--- src/rtl/sync_bus_rx.sv ---
// Receive-side synchroniser for an asynchronous WIDTH-bit bus: raw register, per-bit level
// sync, strobe-qualified capture and toggle req/ack handshake, with held valid and sticky overrun.

module sync_bus_rx_chain #(
  parameter int STAGES = 2
) (
  input  logic clk,
  input  logic rst,
  input  logic d,
  output logic q
);
  logic [STAGES-1:0] sr;

  always_ff @(posedge clk or posedge rst)
    if (rst) sr <= '0;
    else     sr <= {sr[STAGES-2:0], d};

  assign q = sr[STAGES-1];
endmodule

module sync_bus_rx #(
  parameter int WIDTH  = 8,
  parameter int STAGES = 2
) (
  input  logic             clk,
  input  logic             rst,
  input  logic [1:0]       mode,
  input  logic [WIDTH-1:0] async_data,
  input  logic             async_stb,
  input  logic             async_req,
  input  logic             rd,
  input  logic             ovr_clr,
  output logic [WIDTH-1:0] sync_data,
  output logic             valid,
  output logic             ack,
  output logic             busy,
  output logic             overrun
);
  localparam int CW = $clog2(STAGES + 2);
  localparam logic [CW-1:0] HOLD_CNT = CW'(STAGES + 1);

  typedef enum logic {IDLE, HOLD} state_t;

  logic [WIDTH+1:0] chain_in, chain_out;
  logic [WIDTH-1:0] data_s;
  logic             stb_s, req_s;

  assign chain_in = {async_req, async_stb, async_data};

  // Every chain runs regardless of mode so a mode switch sees settled levels.
  for (genvar i = 0; i < WIDTH + 2; i++) begin : g_sync
    sync_bus_rx_chain #(.STAGES(STAGES)) u_chain (
      .clk (clk),
      .rst (rst),
      .d   (chain_in[i]),
      .q   (chain_out[i])
    );
  end

  assign data_s = chain_out[WIDTH-1:0];
  assign stb_s  = chain_out[WIDTH];
  assign req_s  = chain_out[WIDTH+1];

  logic [1:0]    mode_q;
  logic          stb_d, last_req;
  logic [CW-1:0] cnt;
  state_t        state, state_nx;
  logic          mode_chg, req_chg, cap2, cap3, cap, ovr_evt;

  assign mode_chg = (mode != mode_q);
  assign req_chg  = (req_s != last_req);
  assign cap2     = (mode == 2'd2) && !mode_chg && stb_s && !stb_d;
  assign cap      = cap2 || cap3;
  assign ovr_evt  = cap && valid && !rd;

  always_ff @(posedge clk or posedge rst)
    if (rst) state <= IDLE;
    else     state <= state_nx;

  always_comb begin
    state_nx = state;
    if (mode_chg) state_nx = IDLE;
    else begin
      case (state)
        IDLE:    if (mode == 2'd3 && req_chg) state_nx = HOLD;
        HOLD:    if (cnt <= CW'(1)) state_nx = IDLE;
        default: state_nx = IDLE;
      endcase
    end
  end

  always_comb begin
    busy = (state == HOLD);
    cap3 = (state == IDLE) && (mode == 2'd3) && !mode_chg && req_chg;
  end

  always_ff @(posedge clk or posedge rst) begin
    if (rst) begin
      mode_q    <= '0;
      stb_d     <= 1'b0;
      last_req  <= 1'b0;
      cnt       <= '0;
      sync_data <= '0;
      valid     <= 1'b0;
      ack       <= 1'b0;
      overrun   <= 1'b0;
    end else begin
      mode_q <= mode;
      stb_d  <= stb_s;
      // A mode switch re-baselines the edge detectors so existing levels never capture.
      if (mode_chg) begin
        last_req <= req_s;
        cnt      <= '0;
      end else begin
        if (cap3) begin
          last_req <= req_s;
          ack      <= ~ack;
          cnt      <= HOLD_CNT;
        end else if (state == HOLD) begin
          cnt <= cnt - CW'(1);
        end
        if (mode == 2'd0)      sync_data <= async_data;
        else if (mode == 2'd1) sync_data <= data_s;
        else if (cap)          sync_data <= async_data;
      end

      if (mode_chg) valid <= 1'b0;
      else if (cap) valid <= 1'b1;
      else if (rd)  valid <= 1'b0;

      if (ovr_evt)      overrun <= 1'b1;
      else if (ovr_clr) overrun <= 1'b0;
    end
  end
endmodule

--- config.mk ---
export PLATFORM = asap7
export DESIGN_NAME = sync_bus_rx
export DESIGN_NICKNAME = d
export VERILOG_FILES = /design/src/rtl/sync_bus_rx.sv
export SDC_FILE = /design/constraint.sdc
export NUM_CORES = 1
export LEC_CHECK = 0
export CORE_AREA = 1.5 1.5 6.9 12.4
export CORNER = TC
export CTS_CLUSTER_DIAMETER = 10
export DETAILED_ROUTE_END_ITERATION = 6
export DIE_AREA = 0 0 8.4 13.9
export DONT_BUFFER_PORTS = 1
export PLACE_DENSITY = 0.63
export SLEW_MARGIN = 20
export SYNTH_ARGS = -nofsm -noshare
export SYNTH_HDL_FRONTEND = slang
export SYNTH_SLANG_ARGS = --single-unit
--- constraint.sdc ---
# times in ps, capacitances in fF
create_clock -name clk -period 380 [get_ports clk]
set_input_delay 57 -clock clk [delete_from_list [all_inputs] [get_ports clk]]
set_output_delay 57 -clock clk [all_outputs]
set_load 5 [all_outputs]
==> results.py, run 1 <==
metrics = {
    "synth": {
        "synth_area_leaders": "DFFASRHQNx1 65%, INVx1 5.9%, OA21x2 5.0%, OAI21x1 4.2%, NAND2x1 3.9%",
        "yosysTopAreaCell": "DFFASRHQNx1",
        "synth_seq_cells": 38,
        "avgSynthCellArea_um2": 0.1703,
        "synth_area_um2": 22.31,
        "yosysSeqAreaShare": 0.6458,
        "synthCells": 131,
        "synthDistinctLibCells": 25,
        "ys_warn_count": 1,
        "yosysTopAreaCellShare": 0.6458,
    },
    "routing": {
        "routed_via_density": 4.645,
        "route.final.wire_length_um": 371,
        "drc": 0,
        "ant_nets": 0,
        "firstDrtPassIters": 2,
        "drt_iter0_drc": 18,
        "vias": 1282,
        "wl_per_cell_um": 1.344,
    },
    "worst_setup_path": {
        "critPathMaxFanout": 11,
        "end_kind": "flop",
        "startpoint_type": "flop",
        "crit_type": "flop to flop",
        "required_ps": 414,
        "cp.arrival_ps": 312,
        "timing.rr.start": "g_sync[9].u_chain.sr[1]",
        "cp_slowest_cell": "DFFASRHQNx1",
        "critical_path.startpoint": "g_sync[9].u_chain.sr[1]",
        "crit_path_cell_trace": "XOR2x1, AND4x1, AO32x2, NOR2x2, OAI21x1",
        "max_stage_delay_ps": 71,
        "ff2ff_path_depth": 5,
    },
    "sta": {
        "relSlewSlack": 0.4574,
        "postLayoutSetupSlackWorst_ps": 101.7,
        "tightest_slew_ps": 173.6,
        "period_minus_slack_ps": 278.3,
        "report.final.setup_viol": 0,
        "maxSlewViolCount": 0,
        "setup_tns_ps": 0,
        "fmax_ghz": 3.593,
        "final.period_utilization": 0.7323,
        "hold_violations": 0,
        "skew_ps": 4.734,
        "rsz0062_at_grt": "false",
        "whs_ps": 7.250,
    },
    "job": {
        "drv_cap": 0,
    },
    "grt": {
        "grt_pass1_vias": 1360,
        "m2_usage": 0.08008,
        "grt-ovfl-total": 0,
        "grt_pass1_wl_um": 645,
        "grt_use_m3": 0.08945,
        "m4_usage": 0.02514,
        "grt_use_total": 0.04454,
        "busiest_layer": "M3",
        "grt_max_degree": 21,
    },
    "clocking": {
        "cts_resized": 0,
        "cts_tree": "built",
        "clk_path_buf_depth": 2,
        "clk_latency_ps": 53,
        "cts_buffers": 5,
        "htreeDepth": 2,
        "clock-root-buffer": "BUFx2",
        "clkTransAtPathRegs_ps": 34,
        "clock-sinks": 38,
    },
    "power_and_ir_drop": {
        "ir_drop_v": 0.003348,
        "pwr_density_cell_nw_per_um2": 8698,
        "leakage_nw": 15.37,
    },
    "place": {
        "dp_hpwl_um": 280.4,
        "io_buffers": 0,
        "routabilityCongestion": 0.5159,
        "place_ws_ps": 105.1,
    },
    "floorplan": {
        "die-area_um2": 116.8,
        "num_rows": 39,
        "fp.coreArea_um2": 56.29,
        "start_util": 0.3963,
        "pin_count": 28,
        "die_w_um": 8.400,
        "fp.dieH_um": 13.90,
    },
    "cells_and_area": {
        "area_growth_pct": 28.04,
        "multi_input_area_um2": 6.255,
        "regArea_um2": 14.41,
        "diodes": 0,
        "fillers": 296,
        "fin_nets": 213,
        "drive_gt1_frac": 0.2727,
    },
    "worst_hold_path": {
        "worstHoldStart": "ovr_clr",
        "holdCritPathClass": "input pin to flop",
        "min_delay_path_depth": 2,
    },
    "status": {
        "status": "complete, no violations",
    },
}
==> through the flow <==
stage / utilization / power [mW] / cells / area, um^2
2_1_floorplan: - / 0.1708 / 168 / 23.93
3_3_place_gp: 0.4618 / 0.1745 / 244 / 26.00
3_5_place_dp: 0.4618 / 0.1755 / 244 / 26.00
4_1_cts: 0.5074 / 0.2511 / 276 / 28.56
5_1_grt: 0.5074 / 0.2592 / 276 / 28.56
6_report: 0.5074 / 0.2484 / 276 / 28.56
==> layout by cell type, fill, tap and decap left out <==
cell type    netlist  routed
DFFASRHQNx1       38      38
TIEHIx1            1      38
INVx1             30      30
BUFx2              2      30
OA21x2            11      11
NAND2x1           10      10
OR3x1              8       8
OAI21x1            8       8
NOR2x1             3       3
AND3x1             2       2
XOR2x2             2       2
OA211x2            2       2
AND4x1             2       2
AOI21x1            1       1
XOR2x1             1       1
NAND3x1            1       1
OR2x2              1       1
AND2x4             1       1
AO32x2             1       1
AO22x1             1       1
AND2x2             1       1
XNOR2x2            1       1
AO21x1             1       1
NOR2x2             1       1
BUFx8              0       1
BUFx10             0       1
BUFx3              0       1
==> area by class of cell <==
type / count / area share
flip-flops and latches: 38 / 0.5043
tie cells: 38 / 0.05819
clock buffers: 8 / 0.02859
multi-input cells: 59 / 0.2190
well taps: 78 / 0.07963
repair buffers: 25 / 0.06432
inverters: 30 / 0.04594
==> cells in the mapped netlist <==
cell type	instances
AND2x2	1
AND2x4	1
AND3x1	2
AND4x1	2
AO21x1	1
AO22x1	1
AO32x2	1
AOI21x1	1
BUFx2	2
BUFx6f	1
DFFASRHQNx1	38
INVx1	30
NAND2x1	10
NAND3x1	1
NOR2x1	3
NOR2x2	1
OA211x2	2
OA21x2	11
OAI21x1	8
OR2x2	1
OR3x1	8
TIEHIx1	1
XNOR2x2	1
XOR2x1	1
XOR2x2	2
==> power breakdown <==
part	switching (mW)	total (mW)	internal, mW	leakage, nW
logic	0.0387	0.0594	0.0207	7.82
registers	0.00769	0.117	0.109	6.59
clock network	0.0367	0.0724	0.0357	0.955
==> layer usage <==
layer | vias to the layer above | wire, um
M2 | 707 | 111
M4 | 19 | 38
M1 | 495 | -
M3 | 61 | 198
M6 | 0 | 0
M5 | 0 | 23
M7 | - | 0
==> worst paths after layout <==
kind,endpoint,slack [ps]
hold reg to reg,g_sync[9].u_chain.sr[1],44
setup reg to reg,sync_data[7],102
min in group asynchronous,g_sync[9].u_chain.sr[1],21
hold / removal,overrun,7
max in group asynchronous,mode_q[1],252
setup / recovery,sync_data[7],102
==> kinds of logic after synthesis <==
group,after synthesis,share of synthesized area
and+or+nand+nor,30,0.1275
other,1,0.001961
buffers and inverters,33,0.07190
xor gates and xnor gates,4,0.02941
DFF,38,0.6458
AOI/OAI and AO/OA,25,0.1235
==> repair_timing <==
action / CTS / global route
hold endpoints to repair: 12 / 0
hold buffers: 24 / 0
setup buffers: 0 / 0
==> worst max-delay path: cells and delay by family (launching register included) <==
kind,cells,cell delay (ps)
XOR/XNOR,1,31
AO/OA/AOI/OAI,2,75
flip-flops,1,71
AND/OR/NAND/NOR,2,79
==> registers in the layout, indices dropped and copies added, names as in the netlist <==
signal / flops
cnt: 2
last_req: 1
valid: 1
ack: 1
overrun: 1
sync_data: 8
g_sync.u_chain.sr: 20
busy: 1
stb_d: 1
mode_q: 2
No activity file was read; power rests on OpenSTA's default activity.
==> run 2: changes to the inputs <==
clock period = 286 ps   (was 380 ps; I/O delays follow)
==> results.py, run 2 (synthesized netlist as in run 1, its figures left out) <==
metrics = {
    "status": {
        "status": "complete, but fails checks",
        "violations": "negative hold slack",
    },
    "sta": {
        "tightest_slew_ps": 134.5,
        "skew_ps": 6.150,
        "period_minus_slack_ps": 273.1,
        "whs_ps": -0.8639,
        "hold_violations": 1,
        "postLayoutSetupSlackWorst_ps": 12.94,
        "rsz0062_at_grt": "false",
        "fmax_ghz": 3.662,
        "setup_tns_ps": 0,
        "final.period_utilization": 0.9548,
        "maxSlewViolCount": 0,
        "report.final.setup_viol": 0,
        "relSlewSlack": 0.5796,
    },
    "clocking": {
        "clk_latency_ps": 53,
        "clock-sinks": 38,
        "clk_path_buf_depth": 2,
        "cts_tree": "built",
        "clock-root-buffer": "BUFx2",
        "postCtsSetupBuffers": 0,
        "clkTransAtPathRegs_ps": 37,
        "cts_buffers": 5,
        "htreeDepth": 2,
    },
    "worst_setup_path": {
        "crit_path_cell_trace": "XOR2x1, AND4x1, AO32x2, NOR2x2, OAI21x1",
        "cp.arrival_ps": 305,
        "max_stage_delay_ps": 72,
        "critPathMaxFanout": 8,
        "startpoint_type": "flop",
        "crit_type": "flop to flop",
        "end_kind": "flop",
        "required_ps": 318,
        "cp_slowest_cell": "DFFASRHQNx1",
    },
    "cells_and_area": {
        "final_core_util": 0.5255,
        "area_growth_pct": 32.62,
        "final_common_cell": "BUFx2",
        "final_area_um2": 29.58,
        "instances_no_fill": 292,
        "largest-register": "g_sync.u_chain.sr",
        "diodes": 0,
        "top_regs": "g_sync.u_chain.sr (20), sync_data (8)",
        "drive_gt1_frac": 0.3224,
        "largest_reg_flops": 20,
        "final_cell_mix": "44 x BUFx2, 38 x DFFASRHQNx1, 38 x TIEHIx1",
        "fin_nets": 230,
    },
    "place": {
        "place_ws_ps": 12.24,
        "dp.cells": 245,
        "dp_hpwl_um": 272.7,
        "routabilityCongestion": 0.5174,
        "placed_area_um2": 26.08,
        "io_buffers": 0,
    },
    "routing": {
        "route.final.wire_length_um": 379,
        "ant_nets": 0,
        "routed_via_density": 4.627,
        "wl_per_cell_um": 1.298,
        "vias": 1351,
        "firstDrtPassIters": 4,
        "drc": 0,
        "drt_iter0_drc": 43,
    },
    "power_and_ir_drop": {
        "pwr_density_cell_nw_per_um2": 10490,
        "leakage_nw": 16.34,
        "ir_drop_v": 0.006687,
        "p_total_mw": 0.3103,
    },
    "floorplan": {
        "pin_count": 28,
        "die-area_um2": 116.8,
        "fp.dieH_um": 13.90,
        "fp.coreArea_um2": 56.29,
        "start_util": 0.3963,
        "die_w_um": 8.400,
        "num_rows": 39,
    },
    "grt": {
        "grt_max_degree": 39,
        "grt_use_total": 0.04188,
        "grt_pass1_vias": 1417,
        "grt-ovfl-total": 0,
        "grt_pass1_wl_um": 632,
    },
    "job": {
        "drv_cap": 0,
    },
    "worst_hold_path": {
        "holdCritPathClass": "input pin to async pin",
    },
}
run 2: power by group:
part / internal, mW / switching (mW) / total [mW]
sequential: 0.145 / 0.00994 / 0.155
clock: 0.0213 / 0.0514 / 0.0728
combinational: 0.0302 / 0.0527 / 0.0829
total: 0.196 / 0.114 / 0.310
run 2: final cells by class:
cell class	count	area (um^2)
clock buffers	5	0.3645
flip-flops and latches	38	14.41
multi-input cells	60	6.371
well taps	78	2.274
inverters	30	1.312
fillers	331	26.71
tie cells	38	1.662
repair buffers	41	3.018
clock inverters	2	0.1750
run 2: layer usage:
layer  routed length (um)  part of all wire  GRT usage  vias up
M1                      -                 -          -      532
M2                    114              0.30    0.07259      743
M3                    210              0.55    0.09047       59
M4                     31             0.082    0.02119       17
M5                     22             0.058    0.01976        0
M6                      0                 0          0        0
M7                      0                 0          0        -
run 2: timing repair:
item,4_1_cts,5_1_grt
hold buffers,35,4
setup endpoints to repair,0,8
endpoints found under the hold margin,14,4
resized for setup,0,0
run 2: final timing paths:
check	startpoint	to	slack, ps	depth (start not counted)
hold reg to reg	g_sync[4].u_chain.sr[0]	g_sync[4].u_chain.sr[1]	45	1
max in group asynchronous	rst	sync_data[1]	246	2
min in group clk	async_data[6]	sync_data[6]	7	3
setup / recovery	g_sync[9].u_chain.sr[1]	sync_data[0]	13	5
hold / removal	rst	g_sync[8].u_chain.sr[0]	-0.9	2
setup reg to reg	g_sync[9].u_chain.sr[1]	sync_data[0]	13	5
run 2: critical path: cells and delay by family (launching register included):
kind / cells / cell delay [ps]
AOI/OAI and AO/OA: 2 / 68
and+or+nand+nor: 2 / 79
xor gates and xnor gates: 1 / 31
DFF: 1 / 72
==> run 3: changes to the inputs <==
RECOVER_POWER = 25   (was not set)
==> results.py, run 3 (synthesized netlist as in run 1, its figures left out) <==
metrics = {
    "status": {
        "status": "complete, no violations",
    },
    "routing": {
        "drc": 0,
        "route.final.wire_length_um": 379,
        "drt_iter0_drc": 43,
        "wl_m4_um": 31,
        "m3_length_um": 210,
        "ant_nets": 0,
        "routed_via_density": 4.627,
        "firstDrtPassIters": 4,
        "vias": 1351,
        "wirelength_m2_um": 114,
        "wl_per_cell_um": 1.298,
    },
    "cells_and_area": {
        "diodes": 0,
        "top_regs": "g_sync.u_chain.sr (20), sync_data (8)",
        "multi_input_area_um2": 6.371,
        "final_cell_mix": "45 x BUFx2, 38 x DFFASRHQNx1, 38 x TIEHIx1",
        "drive_gt1_frac": 0.3224,
        "final_area_um2": 29.57,
        "final_common_cell": "BUFx2",
        "fillers": 332,
        "fin_nets": 230,
        "largest-register": "g_sync.u_chain.sr",
        "area_growth_pct": 32.55,
        "regArea_um2": 14.41,
        "largest_reg_flops": 20,
    },
    "clocking": {
        "cts_tree": "built",
        "clk_path_buf_depth": 2,
        "cts_buffers": 5,
        "clkTransAtPathRegs_ps": 37,
        "clk_latency_ps": 53,
        "htreeDepth": 2,
        "cts_resized": 0,
        "clock-sinks": 38,
        "clock-root-buffer": "BUFx2",
    },
    "grt": {
        "grt_pass1_wl_um": 632,
        "grt_pass1_vias": 1417,
        "grt_max_degree": 39,
        "grt_use_total": 0.04188,
        "grt-ovfl-total": 0,
    },
    "power_and_ir_drop": {
        "pwr_density_cell_nw_per_um2": 10490,
        "p_sw_frac": 0.3678,
        "sequentialPowerShare": 0.498,
        "power_frac_comb": 0.267,
        "clock_power_share": 0.235,
        "leakage_nw": 16.30,
        "ir_drop_v": 0.006687,
        "p_int_mw": 0.1961,
        "p_sw_mw": 0.1141,
    },
    "floorplan": {
        "fp.dieH_um": 13.90,
        "start_util": 0.3963,
        "num_rows": 39,
        "pin_count": 28,
        "fp.coreArea_um2": 56.29,
        "die-area_um2": 116.8,
        "die_w_um": 8.400,
    },
    "sta": {
        "whs_ps": 6.600,
        "setup_tns_ps": 0,
        "relSlewSlack": 0.4850,
        "postLayoutSetupSlackWorst_ps": 12.94,
        "hold_violations": 0,
        "period_minus_slack_ps": 273.1,
        "report.final.setup_viol": 0,
        "rsz0062_at_grt": "false",
        "final.period_utilization": 0.9548,
        "tightest_slew_ps": 164.8,
        "skew_ps": 6.150,
        "fmax_ghz": 3.662,
        "maxSlewViolCount": 0,
    },
    "worst_setup_path": {
        "crit_path_cell_trace": "XOR2x1, AND4x1, AO32x2, NOR2x2, OAI21x1",
        "cp_top_family": "simple AND/OR/NAND/NOR gates",
        "max_stage_delay_ps": 72,
        "crit_type": "flop to flop",
        "cp.arrival_ps": 305,
        "required_ps": 318,
        "cp_slowest_cell": "DFFASRHQNx1",
        "startpoint_type": "flop",
        "critPathMaxFanout": 8,
        "worst-path-buf-inv": 0,
        "end_kind": "flop",
    },
    "place": {
        "routabilityCongestion": 0.5174,
        "place_ws_ps": 12.24,
        "io_buffers": 0,
        "dp_hpwl_um": 272.7,
        "placed_area_um2": 26.08,
    },
    "job": {
        "drv_cap": 0,
    },
    "worst_hold_path": {
        "holdCritPathClass": "input pin to flop",
    },
}
[run 3: changes by cell type in the layout (fill, tap and decap cells not counted)]
cell,change
BUFx3,-1
BUFx2,+1
[run 3: worst paths after layout]
path,from,end,slack (ps),cells after the start
worst max-delay path,g_sync[9].u_chain.sr[1],sync_data[0],13,5
worst min-delay path,async_data[6],sync_data[6],7,3
worst max register to register,g_sync[9].u_chain.sr[1],sync_data[0],13,5
worst min register to register,g_sync[4].u_chain.sr[0],g_sync[4].u_chain.sr[1],45,1
max in group asynchronous,rst,sync_data[1],227,2
min in group asynchronous,rst,g_sync[8].u_chain.sr[0],15,2
[run 3: what timing repair did]
action / in CTS / in global routing
hold buffers: 35 / 4
endpoints found under the hold margin: 14 / 4
setup endpoints to repair: 0 / 8
setup buffers: 0 / 0
[run 3: layer usage]
metal,share of wire,global-route usage
M6,0,0
M4,0.082,0.02119
M5,0.058,0.01976
M7,0,0
M3,0.55,0.09047
M2,0.30,0.07259
[run 3: power groups by stage]
stage | sequential, mW | combinational, mW | clock (mW)
global placement | 0.159 | 0.0733 | 0
CTS | 0.155 | 0.0824 | 0.0745
detailed placement | 0.159 | 0.0741 | 0
finish | 0.155 | 0.0828 | 0.0728
floorplan | 0.158 | 0.0693 | 0
global route | 0.156 | 0.0879 | 0.0789
[run 3: worst min-delay path, stage by stage]
cell	delay, ps
NAND2x1	8
OA21x2	19
OAI21x1	9
[run 3: metrics by stage]
step	utilization	total power, mW	cells
after CTS	0.5183	0.3118	287
after detailed placement	0.4634	0.2332	245
after floorplan	-	0.2270	168
after global placement	0.4634	0.2321	245
final	0.5253	0.3102	292
after global routing	0.5253	0.3228	292
[run 3: layout make-up]
| cell class | count | share of cell area |
|---|---|---|
| repair buffers | 41 | 0.1016 |
| flip-flops and latches | 38 | 0.4872 |
| multi-input cells | 60 | 0.2155 |
| clock buffers | 5 | 0.01233 |
| clock inverters | 2 | 0.005917 |
| inverters | 30 | 0.04438 |
| well taps | 78 | 0.07692 |
| tie cells | 38 | 0.05621 |
